The PDK used here is ASAP7 with modified .lib files: the timing, capacitance and power values were changed, while the .lef, .gds and wire RC files are unchanged. All results below are for the modified .lib, and differ from what the original PDK gives.

--- config.mk ---
export PLATFORM = asap7
export DESIGN_NAME = rail_sequencer
export DESIGN_NICKNAME = d
export VERILOG_FILES = /design/src/rtl/rail_seq_pkg.sv /design/src/rtl/rail_sequencer_tick_gen.sv /design/src/rtl/rail_sequencer.sv
export SDC_FILE = /design/constraint.sdc
export NUM_CORES = 1
export LEC_CHECK = 0
export BUFFER_PORTS_ARGS = -buffer_cell BUFx2_ASAP7_75t_R
export CORE_UTILIZATION = 60
export CORNER = TC
export DETAILED_ROUTE_END_ITERATION = 10
export PLACE_DENSITY = 0.83
export SYNTH_ARGS = -nofsm -noshare
export SYNTH_HDL_FRONTEND = slang
export SYNTH_SLANG_ARGS = --single-unit
export TC_NLDM_LIB_FILES = /design/modified/asap7sc7p5t_AO_RVT_TT_nldm_211120.lib /design/modified/asap7sc7p5t_INVBUF_RVT_TT_nldm_220122.lib /design/modified/asap7sc7p5t_OA_RVT_TT_nldm_211120.lib /design/modified/asap7sc7p5t_SIMPLE_RVT_TT_nldm_211120.lib /design/modified/asap7sc7p5t_SEQ_RVT_TT_nldm_220123.lib
--- constraint.sdc ---
# times in ps, capacitances in fF
create_clock -name clk -period 820 [get_ports clk]
set_input_delay 164 -clock clk [delete_from_list [all_inputs] [get_ports clk]]
set_output_delay 164 -clock clk [all_outputs]
set_load 5 [all_outputs]
--- src/rtl/rail_seq_pkg.sv ---
// Shared types and width helpers for the PMIC rail sequencer.
package rail_seq_pkg;

    typedef enum logic [2:0] {
        S_IDLE     = 3'd0,
        S_DELAY    = 3'd1,
        S_WAIT_PG  = 3'd2,
        S_ON       = 3'd3,
        S_SHUTDOWN = 3'd4,
        S_FAULT    = 3'd5
    } state_t;

    // Rail index width; matches the width of the fault_rail_o port (up to 8 rails).
    localparam int IDX_W = 3;

    // Bits needed to hold a counter that runs 0..max_val (never narrower than 1).
    function automatic int cnt_w(input int max_val);
        return (max_val < 1) ? 1 : $clog2(max_val + 1);
    endfunction

endpackage

--- src/rtl/rail_sequencer_tick_gen.sv ---
// Free-running prescaler: one-clk tick every DIV+1 clocks, async active-low reset.
module tick_gen
    import rail_seq_pkg::*;
#(
    parameter int DIV = 2
) (
    input  logic clk,
    input  logic rst_n,
    output logic tick_o
);

    localparam int               CNT_W = cnt_w(DIV);
    localparam logic [CNT_W-1:0] TERM  = CNT_W'(DIV);

    logic [CNT_W-1:0] r_cnt;
    logic             w_tick;

    assign w_tick = (r_cnt == TERM);
    assign tick_o = w_tick;

    // Count 0..DIV and wrap on the terminal count.
    always_ff @(posedge clk or negedge rst_n) begin
        if (!rst_n) begin
            r_cnt <= '0;
        end else if (w_tick) begin
            r_cnt <= '0;
        end else begin
            r_cnt <= r_cnt + 1'b1;
        end
    end

endmodule

--- src/rtl/rail_sequencer.sv ---
// PMIC rail sequencer: ascending power-up, descending power-down, pgood fault latch.
module rail_sequencer
    import rail_seq_pkg::*;
#(
    parameter int NUM_RAILS = 4,
    parameter int DIV       = 2,
    parameter int DELAY_W   = 8,
    parameter int TIMEOUT   = 200
) (
    input  logic                 clk,
    input  logic                 rst_n,
    input  logic                 en_i,
    input  logic [DELAY_W-1:0]   delay_i,
    input  logic [NUM_RAILS-1:0] pgood_i,
    output logic [NUM_RAILS-1:0] rail_en_o,
    output logic                 busy_o,
    output logic                 done_o,
    output logic                 fault_o,
    output logic [2:0]           fault_rail_o,
    output state_t               dbg_state_o
);

    localparam int               TCNT_W   = cnt_w(TIMEOUT);
    localparam logic [TCNT_W-1:0] TCNT_MAX = TCNT_W'(TIMEOUT);
    localparam logic [IDX_W-1:0] LAST_IDX = IDX_W'(NUM_RAILS - 1);

    state_t               r_state,      w_state_nxt;
    logic [NUM_RAILS-1:0] r_rail_en,    w_rail_en_nxt;
    logic [DELAY_W-1:0]   r_dly,        w_dly_nxt;
    logic [DELAY_W-1:0]   r_dcnt,       w_dcnt_nxt;
    logic [TCNT_W-1:0]    r_tcnt,       w_tcnt_nxt;
    logic [IDX_W-1:0]     r_idx,        w_idx_nxt;
    logic [IDX_W-1:0]     r_fault_rail, w_fault_rail_nxt;

    logic                 w_tick;
    logic [NUM_RAILS-1:0] w_mask;
    logic                 w_pg_idx;
    logic                 w_all_good;
    logic                 w_dly_hit;
    logic [IDX_W-1:0]     w_low_idx;

    tick_gen #(.DIV(DIV)) u_tick_gen (
        .clk    (clk),
        .rst_n  (rst_n),
        .tick_o (w_tick)
    );

    assign w_mask     = {{(NUM_RAILS-1){1'b0}}, 1'b1} << r_idx;
    assign w_pg_idx   = |(pgood_i & w_mask);
    assign w_all_good = &pgood_i;
    assign w_dly_hit  = (r_dcnt == r_dly);

    // Lowest-numbered rail whose power-good is low (reported on a fault from ON).
    always_comb begin
        w_low_idx = '0;
        for (int i = NUM_RAILS - 1; i >= 0; i--) begin
            if (!pgood_i[i]) w_low_idx = IDX_W'(i);
        end
    end

    // State register together with the datapath registers it steers.
    always_ff @(posedge clk or negedge rst_n) begin
        if (!rst_n) begin
            r_state      <= S_IDLE;
            r_rail_en    <= '0;
            r_dly        <= '0;
            r_dcnt       <= '0;
            r_tcnt       <= '0;
            r_idx        <= '0;
            r_fault_rail <= '0;
        end else begin
            r_state      <= w_state_nxt;
            r_rail_en    <= w_rail_en_nxt;
            r_dly        <= w_dly_nxt;
            r_dcnt       <= w_dcnt_nxt;
            r_tcnt       <= w_tcnt_nxt;
            r_idx        <= w_idx_nxt;
            r_fault_rail <= w_fault_rail_nxt;
        end
    end

    // Next-state and next-datapath decision.
    always_comb begin
        w_state_nxt      = r_state;
        w_rail_en_nxt    = r_rail_en;
        w_dly_nxt        = r_dly;
        w_dcnt_nxt       = r_dcnt;
        w_tcnt_nxt       = r_tcnt;
        w_idx_nxt        = r_idx;
        w_fault_rail_nxt = r_fault_rail;
        case (r_state)
            S_IDLE: begin
                w_rail_en_nxt = '0;
                if (en_i) begin
                    w_dly_nxt   = delay_i;
                    w_idx_nxt   = '0;
                    w_dcnt_nxt  = '0;
                    w_state_nxt = S_DELAY;
                end
            end
            S_DELAY: begin
                if (!en_i) begin
                    w_dcnt_nxt  = '0;
                    w_state_nxt = S_SHUTDOWN;
                end else if (w_dly_hit) begin
                    w_rail_en_nxt = r_rail_en | w_mask;
                    w_tcnt_nxt    = '0;
                    w_state_nxt   = S_WAIT_PG;
                end else if (w_tick) begin
                    w_dcnt_nxt = r_dcnt + 1'b1;
                end
            end
            S_WAIT_PG: begin
                // pgood wins over a timeout that expires in the same cycle.
                if (!en_i) begin
                    w_dcnt_nxt  = '0;
                    w_state_nxt = S_SHUTDOWN;
                end else if (w_pg_idx) begin
                    if (r_idx == LAST_IDX) begin
                        w_state_nxt = S_ON;
                    end else begin
                        w_idx_nxt   = r_idx + 1'b1;
                        w_dcnt_nxt  = '0;
                        w_state_nxt = S_DELAY;
                    end
                end else if (r_tcnt == TCNT_MAX) begin
                    w_fault_rail_nxt = r_idx;
                    w_rail_en_nxt    = '0;
                    w_state_nxt      = S_FAULT;
                end else if (w_tick) begin
                    // Never passes TCNT_MAX: reaching it forces FAULT first.
                    w_tcnt_nxt = r_tcnt + 1'b1;
                end
            end
            S_ON: begin
                if (!w_all_good) begin
                    w_fault_rail_nxt = w_low_idx;
                    w_rail_en_nxt    = '0;
                    w_state_nxt      = S_FAULT;
                end else if (!en_i) begin
                    w_idx_nxt   = LAST_IDX;
                    w_dcnt_nxt  = '0;
                    w_state_nxt = S_SHUTDOWN;
                end
            end
            S_SHUTDOWN: begin
                // en_i and pgood are deliberately ignored until IDLE.
                if (w_dly_hit) begin
                    w_rail_en_nxt = r_rail_en & ~w_mask;
                    w_dcnt_nxt    = '0;
                    if (r_idx == '0) begin
                        w_state_nxt = S_IDLE;
                    end else begin
                        w_idx_nxt = r_idx - 1'b1;
                    end
                end else if (w_tick) begin
                    w_dcnt_nxt = r_dcnt + 1'b1;
                end
            end
            S_FAULT: begin
                w_rail_en_nxt = '0;
                if (!en_i) begin
                    w_fault_rail_nxt = '0;
                    w_state_nxt      = S_IDLE;
                end
            end
            default: begin
                w_rail_en_nxt = '0;
                w_state_nxt   = S_IDLE;
            end
        endcase
    end

    // Outputs decoded from registered state only.
    always_comb begin
        busy_o       = 1'b0;
        done_o       = 1'b0;
        fault_o      = 1'b0;
        rail_en_o    = r_rail_en;
        fault_rail_o = r_fault_rail;
        dbg_state_o  = r_state;
        case (r_state)
            S_DELAY, S_WAIT_PG, S_SHUTDOWN: busy_o  = 1'b1;
            S_ON:                           done_o  = 1'b1;
            S_FAULT:                        fault_o = 1'b1;
            default:                        busy_o  = 1'b0;
        endcase
    end

endmodule

--- asap7_excerpts/config.mk ---
# Excerpt of asap7/config.mk
# The design's config.mk overrides what is set with ?=.
export DONT_USE_CELLS          = *x1p*_ASAP7* *xp*_ASAP7*
export DONT_USE_CELLS          += SDF* ICG*
export IO_PLACER_H             ?= M4
export IO_PLACER_V             ?= M5
export PLACE_DENSITY ?= 0.60
export MIN_ROUTING_LAYER       ?= M2
export MIN_CLK_ROUTING_LAYER   ?= M4
export MAX_ROUTING_LAYER       ?= M7
--- asap7_excerpts/tech.lef ---
# Excerpt of asap7/lef/asap7_tech_1x_201209.lef
LAYER M2
  TYPE ROUTING ;
  DIRECTION HORIZONTAL ;
  WIDTH 0.018 ;
  PITCH 0.045 0.036 ;
END M2
LAYER M3
  TYPE ROUTING ;
  DIRECTION VERTICAL ;
  PITCH 0.036 ;
  WIDTH 0.018 ;
END M3
LAYER M4
  TYPE ROUTING ;
  DIRECTION HORIZONTAL ;
  PITCH 0.048 ;
  WIDTH 0.024 ;
END M4
LAYER M5
  TYPE ROUTING ;
  DIRECTION VERTICAL ;
  PITCH 0.048 ;
  WIDTH 0.024 ;
END M5
LAYER M6
  TYPE ROUTING ;
  DIRECTION HORIZONTAL ;
  PITCH 0.064 ;
  WIDTH 0.032 ;
END M6
LAYER M7
  TYPE ROUTING ;
  DIRECTION VERTICAL ;
  PITCH 0.064 ;
  WIDTH 0.032 ;
  TYPE ROUTING ;
  DIRECTION VERTICAL ;
END M7
# Excerpt of asap7/lef/asap7sc7p5t_28_R_1x_220121a.lef
SITE asap7sc7p5t
  CLASS CORE ;
  SIZE 0.054 BY 0.270 ;
END asap7sc7p5t
--- asap7_excerpts/setRC.tcl ---
# Excerpt of asap7/setRC.tcl
# kohm/um and fF/um, for estimates until the routed wires are extracted.
set_layer_rc -layer M2 -resistance 4.62311E-02 -capacitance 1.84542E-01
set_layer_rc -layer M3 -resistance 3.63251E-02 -capacitance 1.53955E-01
set_layer_rc -layer M4 -resistance 2.03083E-02 -capacitance 1.89434E-01
set_layer_rc -layer M5 -resistance 1.93005E-02 -capacitance 1.71593E-01
set_layer_rc -layer M6 -resistance 1.18619E-02 -capacitance 1.76146E-01
set_layer_rc -layer M7 -resistance 1.25311E-02 -capacitance 1.47030E-01
set_wire_rc -signal -resistance 3.23151E-02 -capacitance 1.73323E-01
set_wire_rc -clock -resistance 5.13971E-02 -capacitance 1.44549E-01
--- asap7_excerpts/modified/cells.lib ---
/* Modified .lib (not the original ASAP7 values) */
/* Excerpt of the modified library that the flow read. It holds, for a selection of cell families,
   the type with the most instances after synthesis of run 1. Some cells of the worst setup path
   after layout of run 1 are included. Delay tables are given for some arcs of that path, cut to the
   rows and columns near its slews and loads. The other tables are samples, cut to their first index
   points. Units and nominal conditions, the same in each file, are given once. Everything else is
   left out. */
/* /design/modified/asap7sc7p5t_AO_RVT_TT_nldm_211120.lib (modified) */
library (asap7sc7p5t_AO_RVT_TT_nldm_211120) {
  delay_model : table_lookup;
  capacitive_load_unit (1,ff);
  leakage_power_unit : "1pW";
  time_unit : "1ps";
  voltage_unit : "1V";
  input_threshold_pct_fall : 50;
  input_threshold_pct_rise : 50;
  nom_voltage : 0.7;
  output_threshold_pct_fall : 50;
  output_threshold_pct_rise : 50;
  slew_lower_threshold_pct_fall : 10;
  slew_lower_threshold_pct_rise : 10;
  slew_upper_threshold_pct_fall : 90;
  slew_upper_threshold_pct_rise : 90;
  lu_table_template (delay_template_7x7_x1) {
    variable_1 : input_net_transition;
    variable_2 : total_output_net_capacitance;
  }
  power_lut_template (power_template_7x7_x1) {
    variable_1 : input_transition_time;
    variable_2 : total_output_net_capacitance;
  }
  cell (AO21x1_ASAP7_75t_R) {
    area : 0.08748;
    leakage_power () {
      value : 50.9599;
    }
    pin (Y) {
      direction : output;
      function : "(A1 * A2) + (B)";
      timing () {
        related_pin : "A1";
        timing_sense : positive_unate;
        timing_type : combinational;
        cell_rise (delay_template_7x7_x1) {
          index_1 ("5, 10, 20");
          index_2 ("0.72, 1.44");
          values ( \
            "20.0259, 23.9565", \
            "21.3566, 25.2852", \
            "23.8008, 27.7337" \
          );
        }
      }
      internal_power () {
        related_pin : "B";
        when : "(!A1 * !A2)";
        rise_power (power_template_7x7_x1) {
          index_1 ("5, 10");
          index_2 ("0.72, 1.44");
          values ( \
            "0.163737, 0.170304", \
            "0.156997, 0.163194" \
          );
        }
      }
    }
    pin (A1) {
      direction : input;
      capacitance : 0.650549;
    }
    pin (A2) {
      direction : input;
      capacitance : 0.666923;
    }
    pin (B) {
      direction : input;
      capacitance : 0.667762;
    }
  }
}
/* /design/modified/asap7sc7p5t_INVBUF_RVT_TT_nldm_220122.lib (modified) */
library (asap7sc7p5t_INVBUF_RVT_TT_nldm_211120) {
  lu_table_template (delay_template_7x7_x1) {
    variable_1 : input_net_transition;
    variable_2 : total_output_net_capacitance;
  }
  cell (BUFx2_ASAP7_75t_R) {
    area : 0.0729;
    leakage_power () {
      value : 65.4845;
    }
    pin (Y) {
      direction : output;
      function : "A";
      timing () {
        related_pin : "A";
        timing_sense : positive_unate;
        timing_type : combinational;
        cell_fall (delay_template_7x7_x1) {
          index_1 ("20, 40");
          index_2 ("2.88, 5.76");
          values ( \
            "39.4241, 47.0628", \
            "49.1298, 56.8974" \
          );
        }
      }
    }
    pin (A) {
      direction : input;
      capacitance : 0.662506;
    }
  }
  cell (INVx1_ASAP7_75t_R) {
    area : 0.04374;
    leakage_power () {
      value : 22.5099;
    }
    pin (Y) {
      direction : output;
      function : "!A";
      timing () {
        related_pin : "A";
        timing_sense : negative_unate;
        timing_type : combinational;
        cell_rise (delay_template_7x7_x1) {
          index_1 ("5, 10, 20");
          index_2 ("0.72, 1.44");
          values ( \
            "7.45972, 10.6286", \
            "9.39531, 12.5452", \
            "12.5207, 16.4901" \
          );
        }
      }
    }
    pin (A) {
      direction : input;
      capacitance : 0.663323;
    }
  }
}
/* /design/modified/asap7sc7p5t_OA_RVT_TT_nldm_211120.lib (modified) */
library (asap7sc7p5t_OA_RVT_TT_nldm_211120) {
  lu_table_template (delay_template_7x7_x1) {
    variable_1 : input_net_transition;
    variable_2 : total_output_net_capacitance;
  }
  cell (OA21x2_ASAP7_75t_R) {
    area : 0.10206;
    leakage_power () {
      value : 106.693;
    }
    pin (Y) {
      direction : output;
      function : "(A1 * B) + (A2 * B)";
      timing () {
        related_pin : "A1";
        timing_sense : positive_unate;
        timing_type : combinational;
        cell_rise (delay_template_7x7_x1) {
          index_1 ("5, 10, 20");
          index_2 ("1.44, 2.88, 5.76");
          values ( \
            "37.4421, 43.9886, 55.3511", \
            "40.1418, 46.6839, 58.0323", \
            "46.018, 52.4607, 63.829" \
          );
        }
      }
    }
    pin (A1) {
      direction : input;
      capacitance : 0.571325;
    }
    pin (A2) {
      direction : input;
      capacitance : 0.602438;
    }
    pin (B) {
      direction : input;
      capacitance : 0.589834;
    }
  }
}
/* /design/modified/asap7sc7p5t_SIMPLE_RVT_TT_nldm_211120.lib (modified) */
library (asap7sc7p5t_SIMPLE_RVT_TT_nldm_211120) {
  lu_table_template (delay_template_7x7_x1) {
    variable_1 : input_net_transition;
    variable_2 : total_output_net_capacitance;
  }
  power_lut_template (power_template_7x7_x1) {
    variable_1 : input_transition_time;
    variable_2 : total_output_net_capacitance;
  }
  cell (AND2x2_ASAP7_75t_R) {
    area : 0.08748;
    leakage_power () {
      value : 71.8973;
    }
    pin (Y) {
      direction : output;
      function : "(A * B)";
      timing () {
        related_pin : "A";
        timing_sense : positive_unate;
        timing_type : combinational;
        cell_rise (delay_template_7x7_x1) {
          index_1 ("5, 10");
          index_2 ("1.44, 2.88, 5.76");
          values ( \
            "25.9005, 30.6765, 38.9745", \
            "27.515, 32.2766, 40.6065" \
          );
        }
      }
    }
    pin (A) {
      direction : input;
      capacitance : 0.647657;
    }
    pin (B) {
      direction : input;
      capacitance : 0.705271;
    }
  }
  cell (MAJx2_ASAP7_75t_R) {
    area : 0.13122;
    leakage_power () {
      value : 84.5556;
    }
    pin (Y) {
      direction : output;
      function : "(A * B) + (A * C) + (B * C)";
      timing () {
        related_pin : "A";
        timing_sense : positive_unate;
        timing_type : combinational;
        cell_rise (delay_template_7x7_x1) {
          index_1 ("5, 10, 20");
          index_2 ("1.44, 2.88, 5.76");
          values ( \
            "34.6723, 40.8248, 51.2713", \
            "37.0325, 43.1728, 53.6188", \
            "42.208, 48.3242, 58.7689" \
          );
        }
      }
    }
    pin (A) {
      direction : input;
      capacitance : 0.848618;
    }
    pin (B) {
      direction : input;
      capacitance : 1.60135;
    }
    pin (C) {
      direction : input;
      capacitance : 1.36179;
    }
  }
  cell (NAND2x1_ASAP7_75t_R) {
    area : 0.08748;
    leakage_power () {
      value : 35.5818;
    }
    pin (Y) {
      direction : output;
      function : "(!A) + (!B)";
      timing () {
        related_pin : "B";
        timing_sense : negative_unate;
        timing_type : combinational;
        cell_rise (delay_template_7x7_x1) {
          index_1 ("80, 160, 320");
          index_2 ("1.44, 2.88, 5.76");
          values ( \
            "36.2219, 48.0095, 65.9413", \
            "49.9039, 66.1064, 91.0009", \
            "69.5832, 92.0691, 125.822" \
          );
        }
      }
    }
    pin (A) {
      direction : input;
      capacitance : 1.39616;
    }
    pin (B) {
      direction : input;
      capacitance : 1.39637;
    }
  }
  cell (NOR2x1_ASAP7_75t_R) {
    area : 0.08748;
    leakage_power () {
      value : 29.5426;
    }
    pin (Y) {
      direction : output;
      function : "(!A * !B)";
      timing () {
        related_pin : "B";
        timing_sense : negative_unate;
        timing_type : combinational;
        cell_fall (delay_template_7x7_x1) {
          index_1 ("40, 80, 160");
          index_2 ("5.76, 11.52");
          values ( \
            "66.9646, 101.326", \
            "89.6128, 128.279", \
            "121.607, 173.141" \
          );
        }
      }
      internal_power () {
        related_pin : "B";
        rise_power (power_template_7x7_x1) {
          index_1 ("5, 10");
          index_2 ("0.72, 1.44");
          values ( \
            "0.39458, 0.402313", \
            "0.38207, 0.393969" \
          );
        }
      }
    }
    pin (A) {
      direction : input;
      capacitance : 1.04141;
    }
    pin (B) {
      direction : input;
      capacitance : 1.05787;
    }
  }
  cell (OR3x1_ASAP7_75t_R) {
    area : 0.08748;
    leakage_power () {
      value : 69.1505;
    }
    pin (Y) {
      direction : output;
      function : "(A) + (B) + (C)";
      timing () {
        related_pin : "C";
        timing_sense : positive_unate;
        timing_type : combinational;
        cell_fall (delay_template_7x7_x1) {
          index_1 ("80, 160, 320");
          index_2 ("0.72, 1.44, 2.88");
          values ( \
            "79.0581, 86.5072, 98.6696", \
            "94.4558, 102.42, 115.254", \
            "118.491, 127.326, 141.082" \
          );
        }
      }
    }
    pin (A) {
      direction : input;
      capacitance : 0.621084;
    }
    pin (B) {
      direction : input;
      capacitance : 0.580715;
    }
    pin (C) {
      direction : input;
      capacitance : 0.581015;
    }
  }
  cell (TIEHIx1_ASAP7_75t_R) {
    area : 0.04374;
    leakage_power () {
      value : 0.394575;
    }
    pin (H) {
      direction : output;
      function : "1";
    }
  }
  cell (XOR2x2_ASAP7_75t_R) {
    area : 0.16038;
    leakage_power () {
      value : 83.7532;
    }
    pin (Y) {
      direction : output;
      function : "(A * !B) + (!A * B)";
      timing () {
        related_pin : "A";
        timing_sense : positive_unate;
        timing_type : combinational;
        when : "!B";
        cell_rise (delay_template_7x7_x1) {
          index_1 ("5, 10, 20");
          index_2 ("1.44, 2.88");
          values ( \
            "45.4667, 53.1777", \
            "47.8477, 55.5534", \
            "52.2626, 59.9323" \
          );
        }
      }
    }
    pin (A) {
      direction : input;
      capacitance : 1.11421;
    }
    pin (B) {
      direction : input;
      capacitance : 1.17616;
    }
  }
}
/* /design/modified/asap7sc7p5t_SEQ_RVT_TT_nldm_220123.lib (modified) */
library (asap7sc7p5t_SEQ_RVT_TT_nldm_220123) {
  lu_table_template (delay_template_7x7) {
    variable_1 : input_net_transition;
    variable_2 : total_output_net_capacitance;
  }
  power_lut_template (passive_power_template_7x1) {
    variable_1 : input_transition_time;
  }
  cell (DFFASRHQNx1_ASAP7_75t_R) {
    area : 0.37908;
    leakage_power () {
      value : 129.85;
    }
    pin (QN) {
      direction : output;
      function : "IQN";
      timing () {
        related_pin : "CLK";
        timing_sense : non_unate;
        timing_type : rising_edge;
        cell_fall (delay_template_7x7) {
          index_1 ("40, 80, 160");
          index_2 ("11.52, 23.04");
          values ( \
            "150.351, 201.881", \
            "161.294, 212.837", \
            "176.18, 227.732" \
          );
        }
      }
    }
    pin (CLK) {
      direction : input;
      capacitance : 0.657317;
      internal_power () {
        when : "(!D * !RESETN * !SETN * !QN)";
        rise_power (passive_power_template_7x1) {
          index_1 ("5, 10");
          values ( \
            "0.445913, 0.44106" \
          );
        }
      }
    }
    pin (D) {
      direction : input;
      capacitance : 0.797584;
    }
    pin (RESETN) {
      direction : input;
      capacitance : 1.0505;
    }
    pin (SETN) {
      direction : input;
      capacitance : 1.53282;
    }
    ff (IQN,IQNN) {
      clear : "!SETN";
      clocked_on : "CLK";
      next_state : "!D";
      preset : "!RESETN";
    }
  }
}
(results with the modified .lib)
; After elaboration in Yosys (flattened, before gate mapping)
; Index checks and enable logic that the tools add are counted.
[word_totals]
register_bits = 39
input_bits = 15
out_inout_bits = 13
word_cells = 127
[op_classes]
addsub = 5
eq_ne = 32
shifts = 1
muxes = 61
bitwise_logic = 4
n_reduce_logical = 16
[op_table]
columns = operator, count
row1 = two-way mux 8 bit, 16
row2 = two-way mux 3 bit, 25
row3 = case mux 8 bit (5 select lines), 1
row4 = "inequality test 2 bit, second input constant", 16
row5 = two-way mux 4 bit, 7
row6 = AND reduction 7 bit, 4
row7 = case mux 3 bit (6 select lines), 1
row8 = "adder 8 x 1 -> 8 bit, second input constant", 2
row9 = case mux 4 bit (4 select lines), 1
row10 = case mux 8 bit (2 select lines), 1
row11 = "inequality test 3 bit, second input constant", 5
row12 = case mux 3 bit (4 select lines), 1
row13 = "equality test 3 x 2 -> 1 bit, second input constant", 3
row14 = case mux 3 bit (3 select lines), 1
row15 = AND reduction 9 bit, 1
row16 = bitwise AND 4 bit, 2
row17 = equality test 8 bit, 1
row18 = "equality test 8 bit, second input constant", 1
row19 = two-way mux 2 bit, 4
row20 = "equality test 3 bit, second input constant", 2
row21 = logical NOT 3 bit, 2
row22 = AND reduction 6 bit, 1
row23 = nonzero test 5 bit, 1
row24 = "inequality test 4 bit, second input constant", 1
row25 = 17 further kinds, 19

; Depth between registers and ports, before layout
; Gate-level depths: netlist of run 1.
[logic_depth]
depth_word = 6
mapped_depth = 9
depth_no_buf = 7

; Cells and area by module
; From an unflattened synthesis of run 1, not the netlist that was laid out.
[unflattened]
hier_cells = 296
hier_area_um2 = 39.453
[modules_own_cells]
columns = module, instances, cells_per_inst, area_each_um2, seq_area_each_um2
row1 = rail_sequencer, 1, 289, 38.214, 14.026
row2 = tick_gen, 1, 7, 1.239, 0.758

; Worst setup path before layout of run 1
; OpenSTA, ideal clock, no wires.
[synth_timing]
path_type = input to register
start = in en_i
end = reg r_tcnt[2]
setup_ps = 33.8
t_arrival_ps = 610.5
required_ps = 786.2
path_slack_ps = 175.7
cell_stages = 8
n_path_buf = 2
path_cell_list = BUFx2 -> INVx1 -> AND3x1 -> OR4x1 -> OA22x2 -> BUFx6f -> OR3x2 -> OAI22x1
[synth_between]
elab_chain_len = 2
elab_cells_between_ends = 3
cone_classes = eq/ne (2) / reduce/logical (1)
[synth_rtl]
columns = element, line
row1 = "start, declared", rail_sequencer.sv:12  ; input logic en_i,
row2 = inequality test 2 bit (no source line), -
row3 = AND reduction 7 bit (no source line) (*), -
row4 = "end signal, assigned", rail_sequencer.sv:76  ; r_tcnt <= w_tcnt_nxt;
row5 = "end, declared", rail_sequencer.sv:31  ; logic [TCNT_W-1:0] r_tcnt, w_tcnt_nxt;
; Mark *: on every way between the ends. The rest lies on a longest branch, timed or not.
; A chain may end at the register's enable or synchronous reset.

; Final worst setup path of run 1
[layout_timing]
start = reg r_state[1], in the netlist dbg_state_o[1]
end = out busy_o
[layout_between]
elab_chain_len = 3
elab_cells_between_ends = 5
cone_classes = eq/ne (3) / mux (1) / reduce/logical (1)
[layout_rtl]
columns = element, line
row1 = "start, declared", rail_sequencer.sv:27  ; state_t r_state, w_state_nxt;
row2 = "start signal, assigned", rail_sequencer.sv:72  ; r_state <= w_state_nxt;
row3 = "equality test 3 bit, or another cell as far along", rail_sequencer.sv:182  ; case (r_state)
row4 = OR reduction 3 bit (*), rail_sequencer.sv:182
row5 = two-way mux 1 bit (*), rail_sequencer.sv:182
row6 = "end, declared", rail_sequencer.sv:16  ; output logic busy_o,
; Marks and branches as above.

; Cells and area after synthesis of run 1, for the excerpt's cell types
[synth_cell_usage]
columns = lib_cell, count, total_area_um2
row1 = DFFASRHQNx1, 39, 14.784
row2 = INVx1, 37, 1.618
row3 = NOR2x1, 26, 2.274
row4 = AO21x1, 19, 1.662
row5 = OR3x1, 19, 1.662
row6 = NAND2x1, 14, 1.225
row7 = OA21x2, 13, 1.327
row8 = AND2x2, 13, 1.137
row9 = BUFx2, 12, 0.875
row10 = XOR2x2, 8, 1.283
row11 = MAJx2, 1, 0.131
row12 = TIEHIx1, 1, 0.044
row13 = other types (27), 108, 13.647
row14 = total, 310, 41.670

; Worst setup path after layout of run 1, arc by arc
; With extracted wires. A load is pins plus wire; the timer also models wire resistance, so a delay can differ from the table's value at that load.
[layout_launch]
path_type = register to output
launch_clk_at_ps = 94.9
[layout_path_arcs]
columns = lib_cell, pins, edge_in_out, wire_delay_in_ps, in_slew_ps, fanout, output_load_fF, arc_delay_ps, out_arrival_ps
row1 = DFFASRHQNx1, CLK to QN, rise to fall, 0.0, 69.6, 17, 15.66, 175.4, 270.3
row2 = NAND2x1, B to Y, fall to rise, 3.4, 167.8, 3, 3.04, 68.7, 342.4
row3 = NOR2x1, B to Y, rise to fall, 0.2, 78.1, 7, 7.24, 98.1, 440.7
row4 = OR3x1, C to Y, fall to fall, 0.3, 172.0, 1, 0.89, 98.1, 539.1
row5 = BUFx2, A to Y, fall to fall, 0.1, 31.1, 1, 5.23, 50.6, 589.8
[layout_capture]
t_arrival_ps = 590.6
required_ps = 656.0
path_slack_ps = 65.4

(results with the modified .lib)
==> flow_metrics.py, run 1 <==
metrics = {
    "floorplan": {
        "start_util": 0.6227,
        "fp.dieH_um": 10.33,
        "num_rows": 30,
        "pin_count": 28,
        "fp.dieW_um": 10.33,
        "coreArea_um2": 66.92,
        "die_area_um2": 106.8,
    },
    "logic_synthesis": {
        "yosys.cell_types.count": 39,
        "synth_area_um2": 41.67,
        "synthCells": 310,
        "synth_flop_cell": "DFFASRHQNx1",
        "synth-seq-cells": 39,
        "seq_area_frac_synth": 0.3548,
        "postSynthAreaPerCell_um2": 0.1344,
        "ys_async_sr_fraction": 1.000,
        "yosysWarnings": 1,
    },
    "power_and_ir_drop": {
        "p_seq_frac": 0.316,
        "pwr-share-clk": 0.084,
        "p_leak_nw": 15.23,
        "internal_power_mw": 0.2896,
        "swShare": 0.3931,
        "ir_drop_v": 0.002485,
        "power_density_mw_per_mm2": 10260,
        "combPwrFrac": 0.600,
        "switchingPower_mw": 0.1876,
    },
    "sta": {
        "fmax_mhz": 1325,
        "holdWs_ps": 78.53,
        "finalCritPeriodShare": 0.9202,
        "hold_viol": 0,
        "finalSetupTns_ps": 0,
        "drv_slew": 0,
        "layout_setup_ws_ps": 65.42,
        "rsz0062_at_grt": "no",
        "slew_headroom": 0.1208,
        "worst_pin_slew_ps": 281.3,
        "clock_skew_ps": 11.60,
        "finalSetupViolations": 0,
        "min_period_ps": 754.6,
    },
    "placement": {
        "io_buffers": 27,
        "dpl.hpwl_um": 582.8,
        "place_ws_ps": 154.1,
        "gp_congestion": 0.5360,
        "detailed_place.area_um2": 45.88,
    },
    "clock_tree": {
        "cts_num_sinks": 39,
        "ctsHoldBuffers": 0,
        "clk_pin_slew_ps": 75,
        "clkLatencyLatePin_ps": 97,
        "numCtsBuffers": 5,
        "cts_post_setup_buffers_inserted": 0,
        "cts_resized": 0,
        "cts_tree": "built",
        "clockBufferDepth": 2,
        "ctsRootBufferMaster": "BUFx2",
        "htreeDepth": 2,
    },
    "worst_setup_path": {
        "timing.rr.end": "fault_rail_o[2]",
        "cp-startpoint": "dbg_state_o[1]",
        "timing.rr.start": "dbg_state_o[2]",
        "required_ps": 656,
        "critPathCaptureType": "primary output",
        "worstPathArrival_ps": 591,
        "critPathMaxFanout": 17,
        "r2r_cells": 6,
        "crit_type": "reg2out",
        "crit_path_start_kind": "flip-flop",
        "r2r_setup_slack_ps": 136,
    },
    "job": {
        "maxCapViolCount": 0,
    },
    "routing": {
        "vias": 3013,
        "drt_pass1_iterations": 4,
        "m3WireLength_um": 384,
        "antenna_left": 0,
        "wl_m2_um": 276,
        "top_layer_used": "M5",
        "dr_wl_m4_um": 84,
        "first_iter_violations": 58,
        "via_per_inst": 7.023,
        "wire_per_inst_um": 1.779,
        "finalWirelength_um": 763,
        "drc": 0,
    },
    "worst_hold_path": {
        "whs_endpoint": "r_dly[5]",
        "hp-class": "in2reg",
        "min_delay_path_depth": 2,
        "min_from": "delay_i[5]",
    },
    "final_layout": {
        "syn2layout_area_growth_pct": 11.58,
        "multi_input_area_um2": 23.82,
        "regArea_um2": 14.78,
        "nFillCells": 360,
        "antennaDiodeCount": 0,
        "stdcell_area_um2": 46.50,
        "drive_above_1_share": 0.2954,
        "fin_nets": 383,
    },
    "global_routing": {
        "grt_max_degree": 40,
        "grt-ovfl-total": 0,
        "grt_pass1_wl_mm": 1.248,
        "first_global_vias": 2719,
        "grt_usage": 0.08892,
    },
    "outcome": {
        "status": "complete, no violations",
    },
}
## cell usage in the layout, fill, tap and decap left out, types with 11 or more instances in the layout
master	count
AND2x2	13
AND3x1	12
AO21x1	19
AOI21x1	11
BUFx2	33
DFFASRHQNx1	39
INVx1	37
NAND2x1	14
NOR2x1	26
OA21x2	13
OR3x1	19
TIEHIx1	39
## layer usage
metal,GRT usage,vias up
M3,0.1781,190
M6,0,0
M1,-,1162
M7,0,-
M5,0.02181,0
M2,0.2061,1639
M4,0.02620,22
## worst max path at each step
stage                     end  slack (ps)
floorplan           r_tcnt[2]         176
global placement    r_tcnt[7]         162
detailed placement  r_tcnt[2]         154
CTS                    busy_o          72
global route           busy_o          50
finish                 busy_o          65
## cell type report
| type | count | area share |
|---|---|---|
| clock buffers | 6 | 0.009407 |
| clock inverters | 2 | 0.003763 |
| inverters | 38 | 0.03606 |
| multi-input cells | 216 | 0.5124 |
| flip-flops and latches | 39 | 0.3180 |
| well taps | 60 | 0.03763 |
| tie cells | 39 | 0.03669 |
| repair buffers | 29 | 0.04610 |
## power groups by stage
stage          combinational, mW  sequential, mW  clock [mW]
6_report                   0.287           0.151      0.0401
5_1_grt                    0.296           0.153      0.0418
4_1_cts                    0.286           0.151      0.0403
3_5_place_dp               0.286           0.154           0
3_3_place_gp               0.283           0.153           0
2_1_floorplan              0.275           0.138           0
## worst max-delay path: stages, from the launching register on
cell and delay [ps]:
DFFASRHQNx1 175, NAND2x1 69, NOR2x1 98, OR3x1 98, BUFx2 51
## flip-flops by register name, indices dropped and copies added (netlist names)
| signal | cells |
|---|---|
| r_tcnt | 8 |
| r_idx | 3 |
| r_dly | 8 |
| fault_rail_o | 3 |
| r_dcnt | 8 |
| dbg_state_o | 3 |
| rail_en_o | 4 |
| u_tick_gen.r_cnt | 2 |
## metrics by stage
stage	instances	power [mW]	utilization
finish	429	0.4772	0.6948
global route	429	0.4900	0.6948
CTS	429	0.4773	0.6948
detailed placement	421	0.4395	0.6856
global placement	421	0.4363	0.6856
floorplan	348	0.4137	-
## cell families after synthesis
family                   count (synthesis)  synth area share
flip-flops                              39            0.3548
buffers and inverters                   54           0.07243
AND/OR/NAND/NOR                        119            0.2624
other                                    1          0.001050
XOR/XNOR                                 9           0.03499
adder cells (fa/ha/maj)                  1          0.003149
AO/OA/AOI/OAI                           87            0.2712
## synth_stat cells (6+ instances only)
library cell | n | area share
AO21x1 | 19 | 0.040
NAND2x1 | 14 | 0.029
OA211x2 | 8 | 0.022
NOR2x1 | 26 | 0.055
AND4x1 | 10 | 0.024
XOR2x2 | 8 | 0.031
BUFx2 | 12 | 0.021
DFFASRHQNx1 | 39 | 0.35
OA21x2 | 13 | 0.032
AND2x2 | 13 | 0.027
AOI21x1 | 11 | 0.031
AND3x1 | 12 | 0.025
INVx1 | 37 | 0.039
OAI22x1 | 6 | 0.021
OR3x1 | 19 | 0.040
OR2x2 | 10 | 0.021
OR4x1 | 8 | 0.020
OA31x2 | 6 | 0.031
(Power assumes the default switching activity.)
==> run 2, diff against run 1 <==
CAP_MARGIN = 25   (was not set)
CORE_ASPECT_RATIO = 0.8   (was not set)
CORE_UTILIZATION = 47   (was 60)
PLACE_DENSITY = 0.68   (was 0.83)
(results with the modified .lib)
==> flow_metrics.py, run 2 (synthesis results as in run 1) <==
metrics = {
    "sta": {
        "finalSetupTns_ps": 0,
        "drv_slew": 0,
        "min_period_ps": 738.9,
        "slew_headroom": 0.2827,
        "rsz0062_at_grt": "no",
        "clock_skew_ps": 11.16,
        "hold_viol": 0,
        "worst_pin_slew_ps": 229.5,
        "finalCritPeriodShare": 0.9011,
        "fmax_mhz": 1353,
        "finalSetupViolations": 0,
    },
    "final_layout": {
        "final_cell_mix": "39 x DFFASRHQNx1, 39 x TIEHIx1, 37 x INVx1",
        "antennaDiodeCount": 0,
        "fin_nets": 385,
        "stdcell_area_um2": 46.64,
        "syn2layout_area_growth_pct": 11.93,
        "drive_above_1_share": 0.2992,
        "final_cell_count_no_fill": 431,
        "largestRegisters": "r_dcnt: 8 flops, r_dly: 8 flops, r_tcnt: 8 flops",
    },
    "global_routing": {
        "grt_max_degree": 40,
        "grt-ovfl-total": 0,
        "first_global_vias": 2689,
        "grt_usage": 0.07434,
        "grt_pass1_wl_mm": 1.268,
    },
    "floorplan": {
        "die_area_um2": 130.6,
        "fp.dieW_um": 12.53,
        "coreArea_um2": 84.86,
        "start_util": 0.4911,
        "num_rows": 30,
        "fp.dieH_um": 10.42,
        "pin_count": 28,
    },
    "routing": {
        "dr_wl_m4_um": 74,
        "wire_per_inst_um": 1.791,
        "antenna_left": 0,
        "first_iter_violations": 40,
        "finalWirelength_um": 772,
        "top_layer_used": "M5",
        "drc": 0,
        "drt_pass1_iterations": 4,
        "via_per_inst": 6.947,
        "wl_m2_um": 332,
        "vias": 2994,
        "m3WireLength_um": 342,
    },
    "clock_tree": {
        "clk_pin_slew_ps": 65,
        "ctsHoldBuffers": 0,
        "htreeDepth": 2,
        "cts_post_setup_buffers_inserted": 0,
        "clkLatencyLatePin_ps": 93,
        "cts_resized": 0,
        "ctsRootBufferMaster": "BUFx2",
        "cts_tree": "built",
        "cts_num_sinks": 39,
        "clockBufferDepth": 2,
        "numCtsBuffers": 5,
    },
    "power_and_ir_drop": {
        "p_seq_frac": 0.310,
        "pwr-share-clk": 0.080,
        "power_density_mw_per_mm2": 10240,
        "internal_power_mw": 0.2906,
        "combPwrFrac": 0.610,
        "swShare": 0.3916,
        "switchingPower_mw": 0.1871,
        "ir_drop_v": 0.003135,
        "p_leak_nw": 15.33,
    },
    "worst_setup_path": {
        "crit_path_start_kind": "flip-flop",
        "critPathCaptureType": "primary output",
        "crit_slowest_cell": "DFFASRHQNx1",
        "slowest_delay_ps": 172,
        "crit_chain": "NAND2x1 > NOR2x1 > OR3x1 > BUFx2",
        "critPathMaxFanout": 17,
        "crit_type": "reg2out",
        "path_delay_family": "simple AND/OR/NAND/NOR gates",
        "cp_num_buf_inv": 1,
        "worstPathArrival_ps": 575,
        "required_ps": 656,
    },
    "outcome": {
        "status": "complete, no violations",
    },
    "job": {
        "maxCapViolCount": 0,
    },
    "placement": {
        "gp_congestion": 0.5483,
        "dpl.hpwl_um": 582.6,
        "detailed_place.area_um2": 46.06,
        "io_buffers": 27,
        "dp.cells": 423,
    },
    "worst_hold_path": {
        "hp-class": "reg2reg",
    },
}
run 2: cell count changes in the layout (fill, tap and decap cells not counted), sizes merged:
cell	change
BUF	+3
INV	-1
run 2: path summary, 6_finish.rpt:
| path | startpoint | end | slack [ps] | cells after the start |
|---|---|---|---|---|
| setup reg to reg | dbg_state_o[0] | r_tcnt[2] | 155 | 6 |
| setup / recovery | dbg_state_o[1] | busy_o | 81 | 4 |
| min in group asynchronous | rst_n | r_idx[0] | 121 | 2 |
| max in group asynchronous | rst_n | r_dcnt[7] | 645 | 2 |
| hold reg to reg | fault_rail_o[2] | fault_rail_o[2] | 79 | 1 |
| hold / removal | fault_rail_o[2] | fault_rail_o[2] | 79 | 1 |
run 2: final cells by class:
class	count	area (µm²)
Inverter	38	1.677
Clock inverter	1	0.07290
Tap cell	60	1.750
Clock buffer	7	0.5103
Timing Repair Buffer	31	2.318
Fill cell	455	38.21
Tie cell	39	1.706
Multi-Input combinational cell	216	23.82
Sequential cell	39	14.78
run 2: worst reg2reg max path, stage by stage (launching register included):
cell,delay (ps)
DFFASRHQNx1,161
INVx1,78
AND3x1,67
OR4x1,105
OA22x2,84
OR3x2,99
OAI22x1,42
run 2: power by group through the flow:
stage	sequential (mW)	combinational [mW]	clock, mW
3_3_place_gp	0.151	0.289	0
5_1_grt	0.150	0.301	0.0403
6_report	0.148	0.291	0.0382
4_1_cts	0.148	0.291	0.0386
3_5_place_dp	0.151	0.291	0
2_1_floorplan	0.138	0.275	0
run 2: layer usage:
| layer | track usage | vias to the layer above |
|---|---|---|
| M7 | 0 | - |
| M6 | 0 | 0 |
| M5 | 0.01897 | 0 |
| M4 | 0.02193 | 25 |
| M3 | 0.1239 | 167 |
| M2 | 0.2038 | 1635 |
| M1 | - | 1167 |
run 2: metrics by stage:
stage          hold slack, ps    util  total power [mW]  setup WS, ps
2_1_floorplan           78.49       -            0.4137         175.7
3_3_place_gp            81.46  0.5428            0.4401         163.3
3_5_place_dp            81.70  0.5428            0.4418         155.6
4_1_cts                 79.40  0.5497            0.4777         79.27
5_1_grt                 80.36  0.5497            0.4915         55.05
6_report                78.86  0.5497            0.4777         81.09
